===== src/rtl/writeback_stage.sv =====
// writeback_stage: final pipeline stage of the 8-bit core.
//
// Delays the writeback control word by CTRL_DELAY stages so it lines up with the
// registered data coming out of the memory stage. Selects the writeback value and
// owns the register file. Reports each commit on the wb_* outputs, and tracks the
// committed PC and a retired-instruction count.
//
// Ports:
//   clk, rst_n                        clock, asynchronous active-low reset
//   read_data, alu_result, pc_in      registered data from the memory stage (never delayed)
//   valid_in, rd, RegWrite,
//   MemtoReg, Link                    control word, delayed CTRL_DELAY stages
//   flush                             squash control entries still in the delay stages
//   rs1_addr/rs1_data,
//   rs2_addr/rs2_data                 combinational read ports with same-cycle write bypass
//   wb_valid, wb_we, wb_rd, wb_data   registered record of the last commit
//   pc_commit                         PC of the most recent committed instruction
//   retire_count                      committed-instruction counter, wraps at 16 bits
module writeback_stage #(
  parameter int DW         = 8,
  parameter int NREGS      = 8,
  parameter int AW         = 3,
  parameter int CTRL_DELAY = 1,
  parameter int R0_ZERO    = 1
) (
  input  logic          clk,
  input  logic          rst_n,
  input  logic [DW-1:0] read_data,
  input  logic [DW-1:0] alu_result,
  input  logic [DW-1:0] pc_in,
  input  logic          valid_in,
  input  logic [AW-1:0] rd,
  input  logic          RegWrite,
  input  logic          MemtoReg,
  input  logic          Link,
  input  logic          flush,
  input  logic [AW-1:0] rs1_addr,
  input  logic [AW-1:0] rs2_addr,
  output logic [DW-1:0] rs1_data,
  output logic [DW-1:0] rs2_data,
  output logic          wb_valid,
  output logic          wb_we,
  output logic [AW-1:0] wb_rd,
  output logic [DW-1:0] wb_data,
  output logic [DW-1:0] pc_commit,
  output logic [15:0]   retire_count
);

  logic          a_valid;
  logic [AW-1:0] a_rd;
  logic          a_regwrite;
  logic          a_memtoreg;
  logic          a_link;

  logic [DW-1:0] wv;
  logic          rf_we;
  logic [DW-1:0] regs [NREGS];

  function automatic logic [DW-1:0] wb_select(
    input logic          link,
    input logic          memtoreg,
    input logic [DW-1:0] pc,
    input logic [DW-1:0] rdata,
    input logic [DW-1:0] alu
  );
    if (link) begin
      return pc;
    end else if (memtoreg) begin
      return rdata;
    end else begin
      return alu;
    end
  endfunction

  // ---- control pipeline: input -> aligned (a_*) ----
  generate
    if (CTRL_DELAY == 0) begin : g_no_delay
      assign a_valid    = valid_in;
      assign a_rd       = rd;
      assign a_regwrite = RegWrite;
      assign a_memtoreg = MemtoReg;
      assign a_link     = Link;
    end else begin : g_delay
      logic          vld_p      [CTRL_DELAY];
      logic [AW-1:0] rd_p       [CTRL_DELAY];
      logic          regwrite_p [CTRL_DELAY];
      logic          memtoreg_p [CTRL_DELAY];
      logic          link_p     [CTRL_DELAY];

      always_ff @(posedge clk or negedge rst_n) begin
        if (!rst_n) begin
          for (int i = 0; i < CTRL_DELAY; i++) begin
            vld_p[i]      <= 1'b0;
            rd_p[i]       <= '0;
            regwrite_p[i] <= 1'b0;
            memtoreg_p[i] <= 1'b0;
            link_p[i]     <= 1'b0;
          end
        end else begin
          vld_p[0]      <= valid_in & ~flush;
          rd_p[0]       <= rd;
          regwrite_p[0] <= RegWrite;
          memtoreg_p[0] <= MemtoReg;
          link_p[0]     <= Link;
          for (int i = 1; i < CTRL_DELAY; i++) begin
            vld_p[i]      <= vld_p[i-1] & ~flush;
            rd_p[i]       <= rd_p[i-1];
            regwrite_p[i] <= regwrite_p[i-1];
            memtoreg_p[i] <= memtoreg_p[i-1];
            link_p[i]     <= link_p[i-1];
          end
        end
      end

      assign a_valid    = vld_p[CTRL_DELAY-1];
      assign a_rd       = rd_p[CTRL_DELAY-1];
      assign a_regwrite = regwrite_p[CTRL_DELAY-1];
      assign a_memtoreg = memtoreg_p[CTRL_DELAY-1];
      assign a_link     = link_p[CTRL_DELAY-1];
    end
  endgenerate

  // ---- aligned stage: value select and commit ----
  assign wv    = wb_select(a_link, a_memtoreg, pc_in, read_data, alu_result);
  assign rf_we = a_valid & a_regwrite & ~((R0_ZERO != 0) && (a_rd == '0));

  always_ff @(posedge clk or negedge rst_n) begin
    if (!rst_n) begin
      for (int i = 0; i < NREGS; i++) begin
        regs[i] <= '0;
      end
    end else if (rf_we) begin
      regs[a_rd] <= wv;
    end
  end

  always_ff @(posedge clk or negedge rst_n) begin
    if (!rst_n) begin
      wb_valid     <= 1'b0;
      wb_we        <= 1'b0;
      wb_rd        <= '0;
      wb_data      <= '0;
      pc_commit    <= '0;
      retire_count <= '0;
    end else if (a_valid) begin
      wb_valid     <= 1'b1;
      wb_we        <= rf_we;
      wb_rd        <= a_rd;
      wb_data      <= wv;
      pc_commit    <= pc_in;
      retire_count <= retire_count + 16'd1;
    end else begin
      wb_valid     <= 1'b0;
      wb_we        <= 1'b0;
    end
  end

  // ---- read ports: combinational, bypassing this cycle's write ----
  always_comb begin
    rs1_data = regs[rs1_addr];
    if ((R0_ZERO != 0) && (rs1_addr == '0)) begin
      rs1_data = '0;
    end else if (rf_we && (a_rd == rs1_addr)) begin
      rs1_data = wv;
    end
  end

  always_comb begin
    rs2_data = regs[rs2_addr];
    if ((R0_ZERO != 0) && (rs2_addr == '0)) begin
      rs2_data = '0;
    end else if (rf_we && (a_rd == rs2_addr)) begin
      rs2_data = wv;
    end
  end

endmodule


===== config.mk =====
export PLATFORM = asap7
export DESIGN_NAME = writeback_stage
export DESIGN_NICKNAME = d
export VERILOG_FILES = /design/src/rtl/writeback_stage.sv
export SDC_FILE = /design/constraint.sdc
export NUM_CORES = 1
export LEC_CHECK = 0
export BUFFER_PORTS_ARGS = -buffer_cell BUFx2_ASAP7_75t_R
export CAP_MARGIN = 5
export CORE_MARGIN = 2
export CORE_UTILIZATION = 55
export CORNER = TC
export CTS_CLUSTER_DIAMETER = 30
export DETAILED_ROUTE_END_ITERATION = 16
export HOLD_SLACK_MARGIN = 2.0
export PLACE_DENSITY = 0.84
export SLEW_MARGIN = 20
export SYNTH_ARGS = -nofsm -noshare
export SYNTH_HDL_FRONTEND = slang
export SYNTH_SLANG_ARGS = --single-unit

===== constraint.sdc =====
# times in ps, capacitances in fF
create_clock -name clk -period 590 [get_ports clk]
set_input_delay 29.5 -clock clk [delete_from_list [all_inputs] [get_ports clk]]
set_output_delay 29.5 -clock clk [all_outputs]
set_load 1 [all_outputs]

===== asap7_excerpts/config.mk =====
# From asap7/config.mk (excerpt)
# A value set with ?= is a default, which the design's own settings replace.
export DONT_USE_CELLS          = *x1p*_ASAP7* *xp*_ASAP7*
export DONT_USE_CELLS          += SDF* ICG*
export IO_PLACER_H             ?= M4
export IO_PLACER_V             ?= M5
export PLACE_DENSITY ?= 0.60
export MIN_ROUTING_LAYER       ?= M2
export MIN_CLK_ROUTING_LAYER   ?= M4
export MAX_ROUTING_LAYER       ?= M7

===== asap7_excerpts/tech.lef =====
# From asap7/lef/asap7_tech_1x_201209.lef (excerpt)
LAYER M2
  TYPE ROUTING ;
  DIRECTION HORIZONTAL ;
  WIDTH 0.018 ;
  PITCH 0.045 0.036 ;
END M2
LAYER M3
  TYPE ROUTING ;
  DIRECTION VERTICAL ;
  PITCH 0.036 ;
  WIDTH 0.018 ;
END M3
LAYER M4
  TYPE ROUTING ;
  DIRECTION HORIZONTAL ;
  PITCH 0.048 ;
  WIDTH 0.024 ;
END M4
LAYER M5
  TYPE ROUTING ;
  DIRECTION VERTICAL ;
  PITCH 0.048 ;
  WIDTH 0.024 ;
END M5
LAYER M6
  TYPE ROUTING ;
  DIRECTION HORIZONTAL ;
  PITCH 0.064 ;
  WIDTH 0.032 ;
END M6
LAYER M7
  TYPE ROUTING ;
  DIRECTION VERTICAL ;
  PITCH 0.064 ;
  WIDTH 0.032 ;
  TYPE ROUTING ;
  DIRECTION VERTICAL ;
END M7
# From asap7/lef/asap7sc7p5t_28_R_1x_220121a.lef (excerpt)
SITE asap7sc7p5t
  CLASS CORE ;
  SIZE 0.054 BY 0.270 ;
END asap7sc7p5t

===== asap7_excerpts/setRC.tcl =====
# From asap7/setRC.tcl (excerpt)
# kohm/um and fF/um, for estimates until the routed wires are extracted.
set_layer_rc -layer M2 -resistance 4.62311E-02 -capacitance 1.84542E-01
set_layer_rc -layer M3 -resistance 3.63251E-02 -capacitance 1.53955E-01
set_layer_rc -layer M4 -resistance 2.03083E-02 -capacitance 1.89434E-01
set_layer_rc -layer M5 -resistance 1.93005E-02 -capacitance 1.71593E-01
set_layer_rc -layer M6 -resistance 1.18619E-02 -capacitance 1.76146E-01
set_layer_rc -layer M7 -resistance 1.25311E-02 -capacitance 1.47030E-01
set_wire_rc -signal -resistance 3.23151E-02 -capacitance 1.73323E-01
set_wire_rc -clock -resistance 5.13971E-02 -capacitance 1.44549E-01

===== asap7_excerpts/cells.lib =====
/* An excerpt, not the whole library; the values are those that the flow read. It holds, for a
   selection of cell families, the type with the most total area after synthesis of run 1. Some
   cells of the worst setup path after synthesis of run 1 are included. Some of that path's arcs
   have their delay table, in full. Of an arc's conditions, only those that set its delay on the
   path are kept. The other tables are samples, cut to their first index points. All files have the
   units and conditions of the first. Other cells, attributes and tables are omitted. */
/* asap7/lib/NLDM/asap7sc7p5t_AO_RVT_TT_nldm_211120.lib.gz */
library (asap7sc7p5t_AO_RVT_TT_nldm_211120) {
  delay_model : table_lookup;
  capacitive_load_unit (1,ff);
  leakage_power_unit : "1pW";
  time_unit : "1ps";
  voltage_unit : "1V";
  nom_temperature : 25;
  nom_voltage : 0.7;
  operating_conditions (PVT_0P7V_25C) {
    process : 1;
    temperature : 25;
    voltage : 0.7;
  }
  cell (AO21x1_ASAP7_75t_R) {
    area : 0.08748;
    leakage_power () {
      value : 121.333;
    }
    pin (Y) {
      direction : output;
      function : "(A1 * A2) + (B)";
    }
    pin (A1) {
      direction : input;
      capacitance : 0.556025;
    }
    pin (A2) {
      direction : input;
      capacitance : 0.57002;
    }
    pin (B) {
      direction : input;
      capacitance : 0.570737;
    }
  }
}
/* asap7/lib/NLDM/asap7sc7p5t_INVBUF_RVT_TT_nldm_220122.lib.gz */
library (asap7sc7p5t_INVBUF_RVT_TT_nldm_211120) {
  lu_table_template (delay_template_7x7_x1) {
    variable_1 : input_net_transition;
    variable_2 : total_output_net_capacitance;
  }
  cell (BUFx4f_ASAP7_75t_R) {
    area : 0.11664;
    pin (Y) {
      direction : output;
      function : "A";
      timing () {
        related_pin : "A";
        timing_sense : positive_unate;
        timing_type : combinational;
        cell_fall (delay_template_7x7_x1) {
          index_1 ("5, 10, 20, 40, 80, 160, 320");
          index_2 ("2.88, 5.76, 11.52, 23.04, 46.08, 92.16, 184.32");
          values ( \
            "17.5583, 20.5875, 25.786, 35.4786, 54.4053, 92.0389, 167.31", \
            "19.3682, 22.2991, 27.5197, 37.2111, 56.1482, 93.8248, 169.025", \
            "22.941, 25.9408, 31.1485, 40.7929, 59.7147, 97.3682, 172.606", \
            "29.1482, 32.2832, 37.5894, 47.3104, 66.2207, 103.872, 179.093", \
            "37.6572, 41.0096, 46.4767, 56.3074, 75.2479, 112.885, 188.077", \
            "49.3272, 53.0293, 58.8719, 68.9032, 87.8997, 125.603, 200.791", \
            "65.1714, 69.4228, 75.8664, 86.4103, 105.288, 142.726, 217.684" \
          );
        }
      }
    }
    pin (A) {
      direction : input;
      capacitance : 1.00419;
    }
  }
}
/* asap7/lib/NLDM/asap7sc7p5t_OA_RVT_TT_nldm_211120.lib.gz */
library (asap7sc7p5t_OA_RVT_TT_nldm_211120) {
  cell (OA21x2_ASAP7_75t_R) {
    area : 0.10206;
    leakage_power () {
      value : 177.822;
    }
    pin (Y) {
      direction : output;
      function : "(A1 * B) + (A2 * B)";
    }
    pin (A1) {
      direction : input;
      capacitance : 0.554684;
    }
    pin (A2) {
      direction : input;
      capacitance : 0.584891;
    }
    pin (B) {
      direction : input;
      capacitance : 0.572654;
    }
  }
}
/* asap7/lib/NLDM/asap7sc7p5t_SEQ_RVT_TT_nldm_220123.lib */
library (asap7sc7p5t_SEQ_RVT_TT_nldm_220123) {
  lu_table_template (delay_template_7x7) {
    variable_1 : input_net_transition;
    variable_2 : total_output_net_capacitance;
  }
  power_lut_template (passive_power_template_7x1) {
    variable_1 : input_transition_time;
  }
  cell (DFFASRHQNx1_ASAP7_75t_R) {
    area : 0.37908;
    leakage_power () {
      value : 288.555;
    }
    pin (QN) {
      direction : output;
      function : "IQN";
      timing () {
        related_pin : "CLK";
        timing_sense : non_unate;
        timing_type : rising_edge;
        cell_fall (delay_template_7x7) {
          index_1 ("5, 10, 20, 40, 80, 160, 320");
          index_2 ("0.72, 1.44, 2.88, 5.76, 11.52, 23.04, 46.08");
          values ( \
            "52.3163, 58.133, 67.2161, 80.6453, 102.26, 141.037, 216.121", \
            "54.0278, 59.8579, 68.9454, 82.3745, 103.994, 142.767, 217.848", \
            "57.3852, 63.2169, 72.3062, 85.7377, 107.359, 146.133, 221.215", \
            "63.0432, 68.8819, 77.9739, 91.4094, 113.046, 151.79, 226.828", \
            "71.2421, 77.1001, 86.1947, 99.6339, 121.274, 160.028, 235.072", \
            "82.509, 88.3227, 97.4044, 110.844, 132.466, 171.227, 246.26", \
            "97.6352, 103.419, 112.47, 125.896, 147.549, 186.348, 261.403" \
          );
        }
      }
    }
    pin (CLK) {
      direction : input;
      capacitance : 0.462899;
      internal_power () {
        when : "(!D * !RESETN * !SETN * !QN)";
        rise_power (passive_power_template_7x1) {
          index_1 ("5, 10, 20");
          values ( \
            "0.267014, 0.264108, 0.259228" \
          );
        }
      }
    }
    pin (D) {
      direction : input;
      capacitance : 0.561679;
    }
    pin (RESETN) {
      direction : input;
      capacitance : 0.73979;
    }
    pin (SETN) {
      direction : input;
      capacitance : 1.07945;
    }
    ff (IQN,IQNN) {
      clear : "!SETN";
      clocked_on : "CLK";
      next_state : "!D";
      preset : "!RESETN";
    }
  }
}
/* asap7/lib/NLDM/asap7sc7p5t_SIMPLE_RVT_TT_nldm_211120.lib.gz */
library (asap7sc7p5t_SIMPLE_RVT_TT_nldm_211120) {
  lu_table_template (delay_template_7x7_x1) {
    variable_1 : input_net_transition;
    variable_2 : total_output_net_capacitance;
  }
  power_lut_template (power_template_7x7_x1) {
    variable_1 : input_transition_time;
    variable_2 : total_output_net_capacitance;
  }
  cell (AND2x2_ASAP7_75t_R) {
    area : 0.08748;
    leakage_power () {
      value : 149.786;
    }
    pin (Y) {
      direction : output;
      function : "(A * B)";
    }
    pin (A) {
      direction : input;
      capacitance : 0.483326;
    }
    pin (B) {
      direction : input;
      capacitance : 0.526322;
    }
  }
  cell (NAND2x1_ASAP7_75t_R) {
    area : 0.08748;
    leakage_power () {
      value : 91.2355;
    }
    pin (Y) {
      direction : output;
      function : "(!A) + (!B)";
      internal_power () {
        related_pin : "B";
        rise_power (power_template_7x7_x1) {
          index_1 ("5, 10, 20");
          index_2 ("0.72, 1.44, 2.88");
          values ( \
            "0.193895, 0.201608, 0.207855", \
            "0.186267, 0.19231, 0.1993", \
            "0.178721, 0.183319, 0.190284" \
          );
        }
      }
    }
    pin (A) {
      direction : input;
      capacitance : 0.990183;
    }
    pin (B) {
      direction : input;
      capacitance : 0.990331;
    }
  }
  cell (XOR2x2_ASAP7_75t_R) {
    area : 0.16038;
    pin (Y) {
      direction : output;
      function : "(A * !B) + (!A * B)";
      timing () {
        related_pin : "B";
        timing_sense : negative_unate;
        timing_type : combinational;
        when : "A";
        cell_rise (delay_template_7x7_x1) {
          index_1 ("5, 10, 20, 40, 80, 160, 320");
          index_2 ("1.44, 2.88, 5.76, 11.52, 23.04, 46.08, 92.16");
          values ( \
            "32.5345, 36.3248, 42.84, 54.7157, 77.7193, 123.356, 214.509", \
            "34.2749, 38.0655, 44.5554, 56.4433, 79.4343, 125.095, 216.234", \
            "37.7394, 41.5295, 48.0387, 59.902, 82.9035, 128.555, 219.702", \
            "43.6157, 47.4716, 53.9766, 65.8144, 88.7999, 134.452, 225.6", \
            "52.0016, 55.7896, 62.2897, 74.1808, 97.1982, 142.854, 233.986", \
            "63.9462, 67.7605, 74.2719, 86.1931, 109.219, 154.952, 246.014", \
            "81.2097, 85.0174, 91.5746, 103.507, 126.559, 172.199, 263.328" \
          );
        }
      }
    }
    pin (A) {
      direction : input;
      capacitance : 0.920837;
    }
    pin (B) {
      direction : input;
      capacitance : 0.972031;
    }
  }
}

### Cells and area after synthesis of run 1, for the excerpt's cell types

Cells by type
* DFFASRHQNx1: count 100, total area 37.908 µm²
* NAND2x1: count 85, total area 7.436 µm²
* OA21x2: count 59, total area 6.022 µm²
* AND2x2: count 61, total area 5.336 µm²
* AO21x1: count 51, total area 4.461 µm²
* XOR2x2: count 7, total area 1.123 µm²
* BUFx4f: count 1, total area 0.117 µm²
* types not in the excerpt (24): count 275, total area 26.098 µm²
* total: count 639, total area 88.501 µm²

### Worst setup path after synthesis of run 1, arc by arc

OpenSTA, ideal clock, no wires.

* kind: reg2out
* clock arrival at the launching flip-flop: 0.0 ps

Arc by arc
* DFFASRHQNx1: pins CLK -> QN, transitions rise -> fall, slew at the input 0.0 ps, load 1.84 fF, cell delay 58.9 ps, arrival at the output 58.9 ps
* BUFx4f: pins A -> Y, transitions fall -> fall, slew at the input 30.6 ps, load 7.93 fF, cell delay 31.3 ps, arrival at the output 90.2 ps
* XOR2x2: pins B -> Y, transitions fall -> rise, slew at the input 18.3 ps, load 0.47 fF, cell delay 34.6 ps, arrival at the output 124.8 ps
* AND5x1: pins C -> Y, transitions rise -> rise, slew at the input 8.7 ps, load 1.08 fF, cell delay 40.7 ps, arrival at the output 165.5 ps
* BUFx2: pins A -> Y, transitions rise -> rise, slew at the input 19.8 ps, load 5.06 fF, cell delay 30.0 ps, arrival at the output 195.5 ps
* AND3x1: pins A -> Y, transitions rise -> rise, slew at the input 26.0 ps, load 0.91 fF, cell delay 28.5 ps, arrival at the output 224.1 ps
* AO31x2: pins B -> Y, transitions rise -> rise, slew at the input 14.7 ps, load 1.00 fF, cell delay 25.0 ps, arrival at the output 249.1 ps

* data arrival time: 249.1 ps
* required time: 560.5 ps
* setup slack: 311.4 ps

==> results.sh, run 1 <==
export IMPL_status="complete, no violations"
export IMPL_fin_crit_sh_pct=74.7
export IMPL_seq_area_frac_synth_pct=42.8
export IMPL_synth_top_area_share_pct=42.8
export IMPL_cts_buffer_depth=2
export IMPL_final_area_um2=104
export IMPL_dieWidth_um=16.7
export IMPL_final_setup_tns_ps=0
export IMPL_slowest_stage="DFFASRHQNx1"
export IMPL_place_area_um2=98.4
export IMPL_intPower_uw=375
export IMPL_coreArea_um2=156
export IMPL_min_period_ps=441
export IMPL_track_usage_pct=8.89
export IMPL_ys_types=31
export IMPL_swShare_pct=36.1
export IMPL_post_drt_wl_per_cell_um=2.23
export IMPL_yosysTopAreaCell="DFFASRHQNx1"
export IMPL_crit_path_end_kind="output port"
export IMPL_crit_fanout=24
export IMPL_vdd_ir_drop_max_uv=2110
export IMPL_maxSlewHeadroom_pct=38.1
export IMPL_rows=46
export IMPL_rsz0062_at_grt="no"
export IMPL_gp_congestion=0.598
export IMPL_p_clk_share_pct=20.5
export IMPL_viasPerCell=7.09
export IMPL_worst_slew_pin_slew_ps=198
export IMPL_synthCells=639
export IMPL_p_per_area_nw_per_um2=5620
export IMPL_grt_pass1_vias=6188
export IMPL_maxCapViolations=0
export IMPL_netlist_area_um2=88.5
export IMPL_layout_drive_gt1_share_pct=40.1
export IMPL_post_route_worst_setup_slack_ps=149
export IMPL_portBuffers=92
export IMPL_io_pins=93
export IMPL_syn_to_final_growth_pct=17.9
export IMPL_cp_data_required_time_ps=561
export IMPL_cts_tree="built"
export IMPL_clock_skew_ps=7.44
export IMPL_maxSlewViolCount=0
export IMPL_cp_cell_sequence="BUFx3 -> OR2x2 -> OR5x1 -> OA31x2 -> AO32x1 -> BUFx2"
export IMPL_initial_core_util_pct=56.6
export IMPL_critical_path_class="reg2out"
export IMPL_grt_ovfl_total=0
export IMPL_max_freq_mhz=2270
export IMPL_clock_sinks=100
export IMPL_synth_seq_cells=100
export IMPL_combPwrFrac_pct=35.4
export IMPL_drt_initial_drc_count=196
export IMPL_hp_class="in2reg"
export IMPL_p_leak_uw=0.0663
export IMPL_clk_pin_slew_worst_paths_ps=36
export IMPL_p_seq_share_pct=44.1
export IMPL_dp_hpwl_mm=1.48
export IMPL_drt_total_wl_mm=2.09
export IMPL_syn_area_per_cell_um2=0.138
export IMPL_grt_pass1_wl_mm=3.23
export IMPL_cp_start_kind="flop"
export IMPL_antennaDiodeCount=0
export IMPL_yosys_warnings=1
export IMPL_nets=876
export IMPL_vias=6619
export IMPL_synthTopCellsByArea="DFFASRHQNx1, NAND2x1, OA21x2"
export IMPL_hold_viol=0
export IMPL_arrival_ps=412
export IMPL_grt_max_degree=53
export IMPL_p_sw_uw=212
export IMPL_die_area_um2=278
export IMPL_drc_errors=0
export IMPL_place_ws_ps=232
export IMPL_slowest_delay_ps=92
export IMPL_antenna_left=0
export IMPL_clk_latency_ps=71
export IMPL_setup_viol=0
export IMPL_die_h_um=16.7
export IMPL_drtPass1Iterations=4
export IMPL_cts_made_buffers=9
export IMPL_cts_setup_buffers=0
export IMPL_clockRootBuffer="BUFx4"
export IMPL_cts_max_level=3
[layout by cell type, fill, tap and decap left out, types with 14 or more instances in the layout]
cell / netlist / routed
TIEHIx1: 1 / 100
OR3x1: 14 / 14
AND2x2: 61 / 61
AND3x1: 21 / 21
DFFASRHQNx1: 100 / 100
BUFx2: 34 / 135
OA211x2: 29 / 29
AO21x1: 51 / 51
OA21x2: 59 / 59
INVx1: 76 / 76
NAND2x1: 85 / 85
[repair_timing]
item,CTS,global route
endpoints found under the hold margin,71,3
hold buffers,41,3
resized for setup,0,0
[power by group through the flow]
stage / Clock [uW] / Combinational (uW) / Sequential (uW)
after floorplan: 0 / 163 / 256
after global placement: 0 / 197 / 263
after detailed placement: 0 / 200 / 263
after CTS: 120 / 206 / 259
after global routing: 127 / 218 / 262
final: 120 / 208 / 259
[flip-flops by register name, indices dropped and copies added, names as in the netlist]
name          flops
wb_we             1
a_valid           1
a_link            1
regs             56
wb_valid          1
pc_commit         8
a_memtoreg        1
retire_count     16
a_regwrite        1
a_rd              3
wb_data           8
wb_rd             3
[per-layer routing]
metal / GRT usage [%] / wire length (um) / up-vias
M7: 0 / 0 / -
M5: 1.81 / 55 / 0
M1: - / - / 2404
M6: 0 / 0 / 0
M4: 4.47 / 316 / 71
M3: 18.0 / 1020 / 538
M2: 19.1 / 692 / 3606
[stage by stage]
stage / hold slack (ps) / utilization [%] / total power [uW] / std cells
after global routing: 2.22 / 66.8 / 607 / 933
after global placement: 34.9 / 62.9 / 459 / 873
after CTS: 3.18 / 66.6 / 585 / 930
after detailed placement: 35.0 / 62.9 / 464 / 873
final: 5.38 / 66.8 / 587 / 933
after floorplan: 8.34 / - / 420 / 738
[kinds of logic after synthesis]
family	after synthesis	share of synthesized area, %
xor+xnor	23	4.30
flops	100	42.8
buf+inv	127	8.34
simple gates	208	21.1
other cells	1	0.0494
compound gates	180	23.4
[area by class of cell]
| cell class | count | area, um2 |
|---|---|---|
| Clock inverter | 7 | 1.88 |
| Fill cell | 765 | 51.9 |
| Inverter | 76 | 3.32 |
| Timing Repair Buffer | 138 | 10.1 |
| Tie cell | 100 | 4.37 |
| Sequential cell | 100 | 37.9 |
| Tap cell | 92 | 2.68 |
| Multi-Input combinational cell | 411 | 43.2 |
| Clock buffer | 9 | 0.919 |
[cell usage after synthesis]
library cell  count
AND2x2           61
AND3x1           21
AND5x1            2
AO211x2           2
AO21x1           51
AO22x1            9
AO31x2            2
AO32x1            2
AOI22x1          11
BUFx2            34
BUFx3            15
BUFx4f            1
BUFx6f            1
DFFASRHQNx1     100
INVx1            76
NAND2x1          85
NAND3x1           1
NOR2x1            5
OA211x2          29
OA21x2           59
OA31x2           11
OAI21x1           4
OR2x2             2
OR3x1            14
OR4x1            10
OR4x2             2
OR5x1             5
TIEHIx1           1
XNOR2x1           8
XNOR2x2           8
XOR2x2            7
[worst max-delay path: cells and delay by family (launching register included)]
| kind | cells | cell delay (ps) |
|---|---|---|
| compound gates | 2 | 75 |
| flops | 1 | 92 |
| buf+inv | 2 | 73 |
| simple gates | 2 | 97 |
[worst paths after layout]
| kind | from | end | slack (ps) | depth (start not counted) |
|---|---|---|---|---|
| max | a_valid | rs2_data[0] | 149 | 6 |
| min | Link | a_link | 5 | 4 |
| max reg2reg | a_valid | regs[4] | 232 | 5 |
| min reg2reg | retire_count[15] | retire_count[15] | 66 | 2 |
| max in group asynchronous | rst_n | pc_commit[5] | 436 | 4 |
| min in group asynchronous | rst_n | regs[27] | 12 | 3 |
Note: power is estimated with default switching activity, not from simulation.
==> run 2, diff against run 1 <==
--- a/config.mk
+++ b/config.mk
@@ -8,12 +8,12 @@
 export BUFFER_PORTS_ARGS = -buffer_cell BUFx2_ASAP7_75t_R
 export CAP_MARGIN = 5
 export CORE_MARGIN = 2
-export CORE_UTILIZATION = 55
+export CORE_UTILIZATION = 53
 export CORNER = TC
 export CTS_CLUSTER_DIAMETER = 30
 export DETAILED_ROUTE_END_ITERATION = 16
 export HOLD_SLACK_MARGIN = 2.0
-export PLACE_DENSITY = 0.84
+export PLACE_DENSITY = 0.85
 export SLEW_MARGIN = 20
 export SYNTH_ARGS = -nofsm -noshare
 export SYNTH_HDL_FRONTEND = slang
==> constraint.sdc (replaced) <==
# times in ps, capacitances in fF
create_clock -name clk -period 390 [get_ports clk]
set_input_delay 19.5 -clock clk [delete_from_list [all_inputs] [get_ports clk]]
set_output_delay 19.5 -clock clk [all_outputs]
set_load 1 [all_outputs]
==> results.sh, run 2 (synthesis results as in run 1) <==
export IMPL_p_clk_share_pct=20.9
export IMPL_post_route_worst_setup_slack_ps=8.07
export IMPL_min_period_ps=382
export IMPL_drt_initial_drc_count=169
export IMPL_clock_sinks=100
export IMPL_crit_family="compound AO/OA/AOI/OAI gates"
export IMPL_rsz0062_at_grt="no"
export IMPL_place_inst=884
export IMPL_clk_latency_ps=70
export IMPL_largest_register_ffs=56
export IMPL_path_buf_inv=2
export IMPL_drt_total_wl_mm=2.04
export IMPL_cts_max_level=3
export IMPL_maxSlewHeadroom_pct=51.6
export IMPL_coreArea_um2=163
export IMPL_p_per_area_nw_per_um2=8450
export IMPL_antenna_left=0
export IMPL_grt_ovfl_total=0
export IMPL_initial_core_util_pct=54.3
export IMPL_worst_slew_pin_slew_ps=155
export IMPL_grt_pass1_vias=6180
export IMPL_portBuffers=92
export IMPL_grt_max_degree=77
export IMPL_post_drt_wl_per_cell_um=2.12
export IMPL_dieWidth_um=16.9
export IMPL_layout_drive_gt1_share_pct=41.9
export IMPL_instances_no_fill=962
export IMPL_arrival_ps=362
export IMPL_mostFrequentLayoutCell="BUFx2"
export IMPL_fin_crit_sh_pct=97.9
export IMPL_place_ws_ps=62.1
export IMPL_vias=6710
export IMPL_critical_path_class="reg2out"
export IMPL_vdd_ir_drop_max_uv=3170
export IMPL_die_area_um2=286
export IMPL_p_sw_uw=311
export IMPL_dp_hpwl_mm=1.46
export IMPL_status="complete, no violations"
export IMPL_intPower_uw=588
export IMPL_combPwrFrac_pct=35.9
export IMPL_setup_viol=0
export IMPL_p_seq_share_pct=43.3
export IMPL_cp_cell_sequence="BUFx6f -> XNOR2x2 -> OR5x1 -> OA31x2 -> AO32x1 -> BUFx2"
export IMPL_drc_errors=0
export IMPL_cts_buffer_depth=2
export IMPL_nets=903
export IMPL_syn_to_final_growth_pct=20.2
export IMPL_crit_fanout=8
export IMPL_regMostFlops="regs"
export IMPL_cts_tree="built"
export IMPL_cts_made_buffers=9
export IMPL_drtPass1Iterations=4
export IMPL_track_usage_pct=8.70
export IMPL_swShare_pct=34.5
export IMPL_slowest_stage="OR5x1"
export IMPL_die_h_um=16.9
export IMPL_max_freq_mhz=2620
export IMPL_rows=47
export IMPL_final_setup_tns_ps=0
export IMPL_slowest_delay_ps=73
export IMPL_n_fill_cell=812
export IMPL_cp_data_required_time_ps=371
export IMPL_layout_common_cells="BUFx2, DFFASRHQNx1, TIEHIx1, NAND2x1, INVx1"
export IMPL_clk_pin_slew_worst_paths_ps=33
export IMPL_gp_congestion=0.609
export IMPL_maxSlewViolCount=0
export IMPL_clockRootBuffer="BUFx4"
export IMPL_clock_skew_ps=6.57
export IMPL_p_leak_uw=0.0693
export IMPL_io_pins=93
export IMPL_hp_class="in2async"
export IMPL_antennaDiodeCount=0
export IMPL_crit_path_end_kind="output port"
export IMPL_top_regs="regs (56), retire_count (16)"
export IMPL_holdWs_ps=0.836
export IMPL_maxCapViolations=0
export IMPL_hold_viol=0
export IMPL_cp_start_kind="flop"
export IMPL_grt_pass1_wl_mm=3.22
export IMPL_viasPerCell=6.98
## run 2: cell types whose count changed in the layout (fill, tap and decap cells not counted), moves of 2 or more
| cell | change |
|---|---|
| CKINVDCx6p67 | -2 |
| BUFx10 | +2 |
| BUFx6f | +4 |
| BUFx2 | +12 |
| BUFx3 | +11 |
## run 2: repair_timing
action / CTS / global route
resized for setup: 0 / 0
hold buffers: 56 / 0
setup buffers: 6 / 0
hold endpoints to repair: 39 / 0
setup endpoints to repair: 15 / 0
## run 2: per-layer routing
layer | up-vias | wire (um) | global-route usage, % | part of all wire (%)
M2 | 3687 | 684 | 19.1 | 34
M6 | 0 | 0 | 0 | 0
M3 | 505 | 991 | 17.4 | 49
M4 | 59 | 300 | 3.88 | 15
M7 | - | 0 | 0 | 0
M5 | 0 | 63 | 2.00 | 3.1
M1 | 2459 | - | - | -
## run 2: worst register-to-register path: stages, from the launching register on
cell and delay [ps]:
DFFASRHQNx1 82, BUFx3 36, OR4x2 60, OR4x2 64
OR4x1 47, XNOR2x1 14
## run 2: metrics by stage
stage	power (uW)	instance area, um2	utilization [%]
2_1_floorplan	635	92.8	-
3_3_place_gp	699	99.3	60.9
3_5_place_dp	703	99.3	60.9
4_1_cts	898	106	65.2
5_1_grt	929	106	65.2
6_report	899	106	65.2
## run 2: layout make-up
| cell class | instances | area (um2) | share of cell area, % |
|---|---|---|---|
| inverters | 76 | 3.32 | 3.13 |
| multi-input cells | 411 | 43.2 | 40.6 |
| clock inverters | 5 | 0.991 | 0.932 |
| well taps | 94 | 2.74 | 2.58 |
| clock buffers | 11 | 1.33 | 1.25 |
| repair buffers | 165 | 12.5 | 11.8 |
| tie cells | 100 | 4.37 | 4.11 |
| flip-flops and latches | 100 | 37.9 | 35.6 |
## run 2: power by group through the flow
| stage | registers, uW | logic [uW] | clock network, uW |
|---|---|---|---|
| after CTS | 389 | 321 | 188 |
| after global routing | 393 | 339 | 197 |
| after floorplan | 388 | 247 | 0 |
| final | 389 | 322 | 188 |
| after detailed placement | 398 | 305 | 0 |
| after global placement | 398 | 301 | 0 |
## run 2: final timing paths
check	slack, ps	endpoint	startpoint	depth (start not counted)
worst max-delay path	8	rs1_data[7]	a_rd[2]	6
worst min-delay path	0.8	regs[35]	rst_n	4
worst max register to register	73	retire_count[12]	a_valid	5
max in group asynchronous	341	wb_data[7]	rst_n	4
worst min register to register	64	retire_count[15]	retire_count[15]	2
min in group clk	12	wb_data[7]	read_data[7]	4
